`src/rtl/beam_delay_ctrl.sv`:
```
// ---------------------------------------------------------------------------
// beam_delay_ctrl
//
// Delay-line controller for one beamformer channel. Incoming ADC samples are
// written into an external single-port RAM that is used as a circular buffer.
// For every sample written, the sample written DELAY samples earlier is read
// back and handed to the summing stage. The RAM has one address port and a
// combinational read, so each sample takes a WRITE cycle followed by a READ
// cycle. This gives a best case of one sample every three clocks.
//
// Ports
//   clk            system clock, everything on the rising edge
//   reset          synchronous active-high reset
//   sample_in      incoming ADC sample
//   sample_valid   sample_in is valid this cycle
//   ready          controller can accept a sample this cycle
//   delay          requested delay in samples, latched when a sample is taken
//   ram_address    RAM address
//   ram_in         RAM write data
//   ram_WE         RAM write enable
//   ram_out        RAM combinational read data
//   delayed_out    delayed sample for the summing stage (held between strobes)
//   delayed_valid  one-cycle strobe, delayed_out has just been updated
//   overflow       sticky flag, a sample was offered while ready was low
// ---------------------------------------------------------------------------
module beam_delay_ctrl #(
  parameter int ADDR_W = 8,
  parameter int DATA_W = 16
) (
  input  logic              clk,
  input  logic              reset,
  input  logic [DATA_W-1:0] sample_in,
  input  logic              sample_valid,
  output logic              ready,
  input  logic [ADDR_W-1:0] delay,
  output logic [ADDR_W-1:0] ram_address,
  output logic [DATA_W-1:0] ram_in,
  output logic              ram_WE,
  input  logic [DATA_W-1:0] ram_out,
  output logic [DATA_W-1:0] delayed_out,
  output logic              delayed_valid,
  output logic              overflow
);

  typedef enum logic [1:0] {
    IDLE,
    WRITE,
    READ
  } state_t;

  // Fill count saturates at the buffer depth. It needs one more bit than the
  // address so that a completely full buffer can be told apart from an empty one.
  localparam logic [ADDR_W:0] FULL = {1'b1, {ADDR_W{1'b0}}};

  state_t            state;
  logic [ADDR_W-1:0] wr_ptr;
  logic [ADDR_W-1:0] d_reg;
  logic [ADDR_W:0]   fill;

  // The controller accepts a sample only in IDLE. While reset is held, ready is
  // forced low so that no upstream stage sees a handshake.
  assign ready = (state == IDLE) && !reset;

  // Main controller FSM. The RAM control outputs are registered and are set up
  // one edge ahead of the state they belong to.
  // - On acceptance, ram_in latches the sample. It is the only copy of the
  //   sample that the controller needs.
  // - Leaving WRITE, the read address is computed as wr_ptr - d_reg. This
  //   subtraction wraps naturally modulo the buffer depth.
  // - Leaving READ, the address already points at the next write slot.
  always_ff @(posedge clk) begin
    if (reset) begin
      state         <= IDLE;
      wr_ptr        <= '0;
      d_reg         <= '0;
      fill          <= '0;
      overflow      <= 1'b0;
      delayed_out   <= '0;
      delayed_valid <= 1'b0;
      ram_WE        <= 1'b0;
      ram_address   <= '0;
      ram_in        <= '0;
    end else begin
      delayed_valid <= 1'b0;
      unique case (state)
        IDLE: begin
          ram_address <= wr_ptr;
          if (sample_valid) begin
            ram_in <= sample_in;
            d_reg  <= delay;
            ram_WE <= 1'b1;
            state  <= WRITE;
          end
        end
        WRITE: begin
          if (sample_valid) begin
            overflow <= 1'b1;
          end
          if (fill != FULL) begin
            fill <= fill + 1'b1;
          end
          ram_WE      <= 1'b0;
          ram_address <= wr_ptr - d_reg;
          state       <= READ;
        end
        READ: begin
          if (sample_valid) begin
            overflow <= 1'b1;
          end
          // Until the buffer holds more than d_reg samples, the slot being read
          // has never been written for this stream, so zero is returned.
          if (fill > {1'b0, d_reg}) begin
            delayed_out <= ram_out;
          end else begin
            delayed_out <= '0;
          end
          delayed_valid <= 1'b1;
          wr_ptr        <= wr_ptr + ADDR_W'(1);
          ram_address   <= wr_ptr + ADDR_W'(1);
          state         <= IDLE;
        end
        default: begin
          state <= IDLE;
        end
      endcase
    end
  end

endmodule
```
`config.mk`:
```
export PLATFORM = asap7
export DESIGN_NAME = beam_delay_ctrl
export DESIGN_NICKNAME = d
export VERILOG_FILES = /design/src/rtl/beam_delay_ctrl.sv
export SDC_FILE = /design/constraint.sdc
export NUM_CORES = 1
export LEC_CHECK = 0
export BUFFER_PORTS_ARGS = -buffer_cell BUFx2_ASAP7_75t_R
export CAP_MARGIN = 20
export CORE_MARGIN = 1
export CORE_UTILIZATION = 50
export CORNER = TC
export DETAILED_ROUTE_END_ITERATION = 16
export PLACE_DENSITY = 0.78
export SKIP_LAST_GASP = 1
export SYNTH_ARGS = -nofsm -noshare
export SYNTH_HDL_FRONTEND = slang
export SYNTH_SLANG_ARGS = --single-unit
```
`constraint.sdc`:
```
# times in ps, capacitances in fF
create_clock -name clk -period 340 [get_ports clk]
set_input_delay 102 -clock clk [delete_from_list [all_inputs] [get_ports clk]]
set_output_delay 102 -clock clk [all_outputs]
set_load 0.5 [all_outputs]
```
==> impl_metrics.toml, run 1 <==
[detailed_routing]
viasPerCell = 6.785
wl_m4_um = 121
remaining_drc_errors = 0
drt_first_pass_iters = 4
wl_m2_um = 365
routed_wire_length_per_instance_um = 1.763
dr_total_vias = 3786
drt-initial-drc-count = 96
route.m3.wl_um = 464
totalWireLength_um = 984
antenna_violating_nets_post_route = 0
routed.top_layer = "M5"

[setup_path]
crit_arrival_ps = 220
worst-setup-path-type = "reg -> out"
setup.worst_path.start_class = "register"
critPathMaxFanout = 38
required_time_of_the_worst_setup_path_ps = 238
endpoint_kind = "primary output"
r2r_cells = 7

[timing]
timing.final.setup_violations = 0
achievable-frequency_mhz = 3109
grt_setup_unrepaired = "false"
timing.final.crit_period_ps = 321.7
slew_viol_final = 0
timing.final.crit_share_pct = 94.60
max-slew-margin-rel_pct = 70.37
clock_skew_ps = 5.617
hold_viol_final = 0
measured_slew_at_the_worst_slew_check_pin_ps = 94.83
timing.final.ws_setup_ps = 18.34
setup_tns_ps = 0

[status]
status = "finished clean"

[global_routing]
grt-ovfl-total = 0
grt_pass1_wl_um = 1625
grt_max_degree = 39
global_route.usage.total_pct = 8.331
grt_pass1_vias = 3600

[clock_network]
cts_tree = "built"
ctsLongestPathBuffers = 2
clock-root-buffer = "BUFx2"
clock_latency_ps = 65
cts_hold_buffers = 0
worst_setup_hold_path_clk_slew_ps = 37
cts_buffers = 9
tritoncts_num_sinks = 70
depth_of_the_cts_h_tree = 3
cts.repair.resized = 2
postCtsSetupRepairBufs = 0

[synthesis]
mappedNetlistArea_um2 = 51.31
synthesis.instances = 393
avgSynthCellArea_um2 = 0.1306
yosys_warnings = 1
yosysTopAreaCellShare_pct = 39.78
yosysTopAreaCell = "DFFHQNx1"
synth.net_count = 437
yosysSeqAreaShare_pct = 39.78
synth.distinct_cells = 41
postSynthRegisterBits = 70
synth_area_leaders = "DFFHQNx1 (40%), OA211x2 (7.3%), AO21x1 (6.1%), INVx1 (5.3%), AO32x2 (4.1%)"

[floorplanning]
design.die.area_um2 = 147.1
floorplan.rows = 37
io-pin-count = 87
initial_utilization_pct = 50.86
fp.dieH_um = 12.13
core_area_um2 = 100.9
die_x_um = 12.13

[finish]
fraction_of_layout_instances_using_a_drive_strength_above_1_pct = 47.11
insertedDiodeCount = 0
reg.largest.list = "delayed_out (16), ram_in (16), fill (9)"
nNetsFinal = 523
syn2layout_area_growth_pct = 18.13

[power_and_ir_drop]
combinationalPowerShare_pct = 18.9
power_per_cell_area_nw_per_um2 = 8593
power.sequential.fraction_pct = 49.9
power_report.internal_total_uw = 382.2
fin_total_pwr_uw = 520.8
vdd_drop_max_mv = 3.410
power_frac_clock_pct = 31.3
switching_share_pct = 26.60
p_switching_uw = 138.5
static-leakage-power_uw = 0.05621

[placed_design]
dp_slack_ps = 16.91
place_congestion = 0.5656
numPortBuffers = 86
dp_hpwl_um = 761.1

[min_path]
timing.hold.worst_path_depth = 1
hold_path_class = "reg -> reg"

[job]
number_of_violations_of_the_max_capacitance_limit = 0
==> worst paths after layout <==
kind	startpoint	slack (ps)	end
max reg2reg	fill[6]$_SDFFE_PP0P_	24	delayed_out[11]$_SDFFE_PP0P_
min	ram_address[4]$_SDFFE_PP0P_	57	ram_address[4]$_SDFFE_PP0P_
min reg2reg	ram_address[4]$_SDFFE_PP0P_	57	ram_address[4]$_SDFFE_PP0P_
max	state[0]$_SDFFE_PP0P_	18	ready
==> routing by layer <==
layer  GRT usage [%]  vias up
M3             16.43      238
M6                 0        0
M4             4.434       45
M2             17.60     1972
M7                 0        -
M5             2.474        0
M1                 -     1531
==> critical path, cell delays in order (launching register included) <==
cell and delay (ps):
DFFHQNx1 64, BUFx6f 39, AND3x1 32, BUFx2 19
==> synthesized netlist by cell type, drive strengths merged <==
library cell and n:
AOI22 2, AND3 15, OAI22 1, AOI211 3, OR3 9, DFFHQN 70
OR2 4, INV 67, NAND2 20, OA211 32, AOI221 1, MAJ 4
FA 1, AO221 4, OA31 1, XNOR2 14, OA22 2, AOI21 4
AND4 2, AO222 1, OR4 8, BUF 27, AO32 17, AND2 17
AO21 36, XOR2 6, OAI21 6, AND5 3, OA21 4, OA222 2
AO22 4, NOR2 6
==> cell families after synthesis <==
family	after synthesis	synth area share (%)
xor+xnor	20	6.280
simple gates	84	14.81
buf+inv	94	10.43
flops	70	39.78
fa+ha+maj	5	1.421
compound gates	120	27.28
==> final cells by class <==
class | count | area (um2)
Inverter | 67 | 3.033
Clock buffer | 13 | 1.400
Sequential cell | 70 | 20.41
Multi-Input combinational cell | 229 | 25.54
Clock inverter | 3 | 0.2770
Timing Repair Buffer | 102 | 7.786
Tap cell | 74 | 2.158
Fill cell | 513 | 40.27
==> placed cells by master (no fill, tap or decap), types with 5 or more instances in the layout <==
master	Yosys	routed
INVx1	62	61
NOR2x1	6	6
XNOR2x2	13	13
AO21x1	36	36
INVx2	4	5
BUFx2	18	96
AND3x1	15	15
OA211x2	32	32
OR4x1	8	8
AO32x2	16	16
AND2x2	17	17
OR3x1	8	8
NAND2x1	20	20
OAI21x1	6	6
XOR2x2	6	6
DFFHQNx1	70	70
BUFx3	4	14
==> power by group through the flow <==
stage	sequential (uW)	combinational [uW]	clock, uW
final	260	98.3	163
after detailed placement	271	98.2	0
after global routing	260	103	173
after floorplan	270	74.8	0
after global placement	270	97.2	0
after CTS	260	98.6	166
==> through the flow <==
stage | hold slack (ps) | instance area [um2] | cells | utilization (%)
after global placement | 58.58 | 58.87 | 542 | 58.36
final | 56.94 | 60.61 | 558 | 60.08
after global routing | 49.23 | 60.61 | 558 | 60.08
after CTS | 55.54 | 60.58 | 558 | 60.05
after detailed placement | 58.46 | 58.87 | 542 | 58.36
after floorplan | 56.29 | 51.32 | 393 | -
Note: power is estimated with default switching activity, not from simulation.
==> inputs of run 2 (changes only) <==
==> constraint.sdc (replaced) <==
# times in ps, capacitances in fF
create_clock -name clk -period 340 [get_ports clk]
set_input_delay 17 -clock clk [delete_from_list [all_inputs] [get_ports clk]]
set_output_delay 17 -clock clk [all_outputs]
set_load 0.5 [all_outputs]
==> run 2 against run 1 <==
Effect of this change:
- clock-buffer cell count stayed put
- utilization up 6.2 points
- first-iteration DRC count rose by 3.1%
- critical endpoint is now delayed_out[0]$_SDFFE_PP0P_
==> impl_metrics.toml, run 2 (synthesis results as in run 1) <==
[status]
status = "finished clean"

[detailed_routing]
drt_first_pass_iters = 4
routed_wire_length_per_instance_um = 1.695
wl_m2_um = 401
totalWireLength_um = 1088
drt-initial-drc-count = 99
antenna_violating_nets_post_route = 0
remaining_drc_errors = 0
wl_m4_um = 115
dr_total_vias = 4196
viasPerCell = 6.536
route.m3.wl_um = 535

[power_and_ir_drop]
static-leakage-power_uw = 0.06217
vdd_drop_max_mv = 3.322
power_report.internal_total_uw = 407.4
power_per_cell_area_nw_per_um2 = 8235
p_switching_uw = 143.1
combinationalPowerShare_pct = 20.9
switching_share_pct = 25.99
power.sequential.fraction_pct = 47.2
power_frac_clock_pct = 31.9

[min_path]
hold_path_class = "in -> reg"

[finish]
fraction_of_layout_instances_using_a_drive_strength_above_1_pct = 54.75
filler_cell_count = 473
final_standard_cell_count_with_taps_included_and_fillers_excluded = 642
reg.largest.list = "delayed_out (16), ram_in (16), fill (9)"
nNetsFinal = 607
layout_commonest_cell = "BUFx2"
layout.cell_area.non_filler_um2 = 66.85
layout.cells.most_common_list = "BUFx2 (181), DFFHQNx1 (70), INVx1 (62), AO21x1 (36), OA211x2 (32)"
syn2layout_area_growth_pct = 30.29
insertedDiodeCount = 0

[floorplanning]
initial_utilization_pct = 50.86
io-pin-count = 87
die_x_um = 12.13
core_area_um2 = 100.9
design.die.area_um2 = 147.1
fp.dieH_um = 12.13
floorplan.rows = 37

[timing]
hold_viol_final = 0
measured_slew_at_the_worst_slew_check_pin_ps = 98.63
setup_tns_ps = 0
achievable-frequency_mhz = 3174
slew_viol_final = 0
timing.final.crit_share_pct = 92.68
grt_setup_unrepaired = "false"
max-slew-margin-rel_pct = 69.18
clock_skew_ps = 5.533
timing.final.crit_period_ps = 315.1
timing.final.setup_violations = 0

[placed_design]
numPortBuffers = 86
dp.cells = 541
place_congestion = 0.5637
dp_hpwl_um = 750.9
placed_instance_area_um2 = 58.83

[clock_network]
cts.repair.resized = 0
tritoncts_num_sinks = 70
depth_of_the_cts_h_tree = 3
clock-root-buffer = "BUFx2"
worst_setup_hold_path_clk_slew_ps = 36
cts_buffers = 9
ctsLongestPathBuffers = 2
clock_latency_ps = 65
cts_tree = "built"

[global_routing]
grt_pass1_wl_um = 1843
global_route.usage.total_pct = 9.327
grt_pass1_vias = 4066
grt_max_degree = 40
grt-ovfl-total = 0

[setup_path]
critPathMaxFanout = 16
worst-setup-path-type = "reg -> reg"
timing.critical_path.mode_cell = "AND5x1"
critical-path-max-stage-delay_ps = 76
setup.worst_path.start_class = "register"
required_time_of_the_worst_setup_path_ps = 391
crit_arrival_ps = 366
cpMaxStageDelayCell = "DFFHQNx1"
crit_chain = "INVx2 -> OA222x2 -> AND5x1 -> AND5x1 -> AOI211x1 -> OAI21x1 -> AO32x2"
endpoint_kind = "register"

[job]
number_of_violations_of_the_max_capacitance_limit = 0
==> run 2: layer usage <==
metal / GRT usage [%] / share of wire (%) / vias to the layer above
M4: 3.601 / 11 / 52
M3: 19.33 / 49 / 259
M2: 19.86 / 37 / 2185
M5: 2.724 / 3.2 / 0
M6: 0 / 0 / 0
M7: 0 / 0 / -
M1: - / - / 1700
==> run 2: through the flow <==
step	setup WS [ps]	total power (uW)	util (%)	hold slack (ps)
detailed placement	30.15	368.1	58.32	47.23
global route	13.61	566.0	66.27	2.121
floorplan	37.98	345.0	-	31.67
finish	24.89	550.5	66.27	8.659
CTS	26.72	551.7	66.19	2.027
global placement	36.56	367.3	58.32	47.48
==> run 2: critical path, delay by kind of cell, from the launching register on <==
family	cells	cell delay (ps)
flops	1	76
buf+inv	1	18
simple gates	2	83
compound gates	4	124
==> run 2: what timing repair did <==
action                    CTS  global route
hold buffers               84             1
hold endpoints to repair   46             1
setup buffers               0             0
==> run 2: final timing paths <==
path                                     from                            to  slack, ps  cells past startpoint
setup / recovery         fill[5]$_SDFFE_PP0P_   delayed_out[0]$_SDFFE_PP0P_         25                      7
hold / removal                    ram_out[12]  delayed_out[12]$_SDFFE_PP0P_          9                      4
setup reg to reg         fill[5]$_SDFFE_PP0P_   delayed_out[0]$_SDFFE_PP0P_         25                      7
hold reg to reg   ram_address[4]$_SDFFE_PP0P_   ram_address[4]$_SDFFE_PP0P_         57                      1
==> run 2: power groups by stage <==
stage                     Sequential, uW  Combinational, uW  Clock [uW]
after floorplan                      270               74.7           0
after global placement               270               96.9           0
after detailed placement             270               97.7           0
after CTS                            260                114         178
after global routing                 260                121         185
final                                260                115         176
==> run 2: layout make-up <==
cell class              count  area, um2  area share, %
clock buffers              13      1.575          2.356
clock inverters             3     0.2479         0.3708
inverters                  67      3.018          4.515
multi-input cells         229      25.54          38.21
flip-flops and latches     70      20.41          30.53
well taps                  74      2.158          3.228
repair buffers            186      13.89          20.79
==> inputs of run 3 (changes only) <==
Settings changed: CORE_MARGIN 1 to 2.5.
==> run 3 against run 2 <==
Effect of this change:
- clock power is 11% lower
- critical path type unchanged
- die area increased by 56%
- final area shrank 0.37%
- largest power group unchanged
- highest routed layer unchanged
==> impl_metrics.toml, run 3 (synthesis results as in run 1) <==
[global_routing]
grt-ovfl-total = 0
global_route.usage.total_pct = 6.490
grt_pass1_wl_um = 1953
grt_max_degree = 39
grt_pass1_vias = 4012

[clock_network]
cts_buffers = 9
cts_tree = "built"
worst_setup_hold_path_clk_slew_ps = 36
cts_hold_buffers = 85
cts.repair.resized = 0
postCtsSetupRepairBufs = 0
ctsLongestPathBuffers = 2
depth_of_the_cts_h_tree = 3
clock-root-buffer = "BUFx2"
clock_latency_ps = 66
tritoncts_num_sinks = 70

[floorplanning]
design.die.area_um2 = 228.9
floorplan.rows = 36
fp.dieH_um = 15.13
core_area_um2 = 97.63
io-pin-count = 87
die_x_um = 15.13
initial_utilization_pct = 52.55

[timing]
setup_tns_ps = 0
timing.final.setup_violations = 0
timing.final.crit_share_pct = 92.92
max-slew-margin-rel_pct = 67.76
achievable-frequency_mhz = 3165
grt_setup_unrepaired = "false"
slew_viol_final = 0
hold_viol_final = 0
timing.final.ws_setup_ps = 24.08
timing.final.crit_period_ps = 315.9
clock_skew_ps = 6.328
measured_slew_at_the_worst_slew_check_pin_ps = 103.2

[finish]
syn2layout_area_growth_pct = 29.81
insertedDiodeCount = 0
layout.cells.most_common_list = "BUFx2 (180), DFFHQNx1 (70), INVx1 (62), AO21x1 (36), OA211x2 (32)"
reg.largest.list = "delayed_out (16), ram_in (16), fill (9)"
layout_commonest_cell = "BUFx2"
final_standard_cell_count_with_taps_included_and_fillers_excluded = 642
layout.cell_area.non_filler_um2 = 66.60
fraction_of_layout_instances_using_a_drive_strength_above_1_pct = 54.91
nNetsFinal = 609

[detailed_routing]
dr_total_vias = 4200
viasPerCell = 6.542
totalWireLength_um = 1235
remaining_drc_errors = 0
drt_first_pass_iters = 4
antenna_violating_nets_post_route = 0
routed_wire_length_per_instance_um = 1.924
drt-initial-drc-count = 126

[power_and_ir_drop]
vdd_drop_max_mv = 4.176
static-leakage-power_uw = 0.06181
power_per_cell_area_nw_per_um2 = 7994
fin_total_pwr_uw = 532.4

[setup_path]
cp_num_cells = 7
crit_arrival_ps = 367
critical-path-top-delay-family = "compound AO/OA/AOI/OAI gates"
cpMaxStageDelayCell = "DFFHQNx1"
critPathMaxFanout = 16
setup.worst_path.start_class = "register"
critical-path-max-stage-delay_ps = 75
required_time_of_the_worst_setup_path_ps = 392
timing.critical_path.mode_cell = "AND5x1"
r2r_cells = 7
crit_chain = "INVx2 -> OA222x2 -> AND5x1 -> AND5x1 -> AOI211x1 -> OAI21x1 -> AO32x2"
path_buf_inv = 1
endpoint_kind = "register"
worst-setup-path-type = "reg -> reg"

[min_path]
hold_path_class = "in -> reg"
timing.hold.worst_path_depth = 4

[job]
number_of_violations_of_the_max_capacitance_limit = 0

[placed_design]
dp_slack_ps = 30.55
dp.cells = 541
dp_hpwl_um = 868.6
numPortBuffers = 86
placed_instance_area_um2 = 58.83
place_congestion = 0.5847

[status]
status = "finished clean"
-- run 3: report_power, final --
group          switching [uW]  leakage [uW]  internal, uW
registers                5.35        0.0155           254
logic                    49.9        0.0444          65.7
clock network            90.6       0.00183          66.6
total                     146        0.0618           387
-- run 3: worst min-delay path, delay by kind of cell --
kind	cells	cell delay [ps]
buf+inv	3	49
compound gates	1	26
-- run 3: cell type report --
class | instances | area, um2
clock buffer | 13 | 1.298
clock inverter | 3 | 0.2770
fill | 469 | 31.03
inverter | 67 | 3.018
multi-input combinational | 229 | 25.54
sequential | 70 | 20.41
tap | 72 | 2.100
timing repair buffer | 188 | 13.95
-- run 3: stage by stage --
step / util (%) / hold WS, ps
floorplan: - / 31.67
global placement: 60.26 / 47.26
detailed placement: 60.26 / 47.40
CTS: 68.22 / 3.789
global route: 68.22 / 0.9107
finish: 68.22 / 7.320
-- run 3: layer usage --
metal  GRT usage, %  vias to the layer above  wire, um  part of all wire (%)
M1                -                     1704         -                     -
M2            12.71                     2205       440                    36
M3            12.65                      248       576                    47
M4            4.245                       43       171                    14
M5            2.099                        0        47                   3.8
M6                0                        0         0                     0
M7                0                        -         0                     0
-- run 3: worst paths after layout --
kind | start | slack, ps | endpoint
max | fill[5]$_SDFFE_PP0P_ | 24 | delayed_out[6]$_SDFFE_PP0P_
max reg2reg | fill[5]$_SDFFE_PP0P_ | 24 | delayed_out[6]$_SDFFE_PP0P_
min reg2reg | ram_address[4]$_SDFFE_PP0P_ | 57 | ram_address[4]$_SDFFE_PP0P_
min | ram_out[5] | 7 | delayed_out[5]$_SDFFE_PP0P_
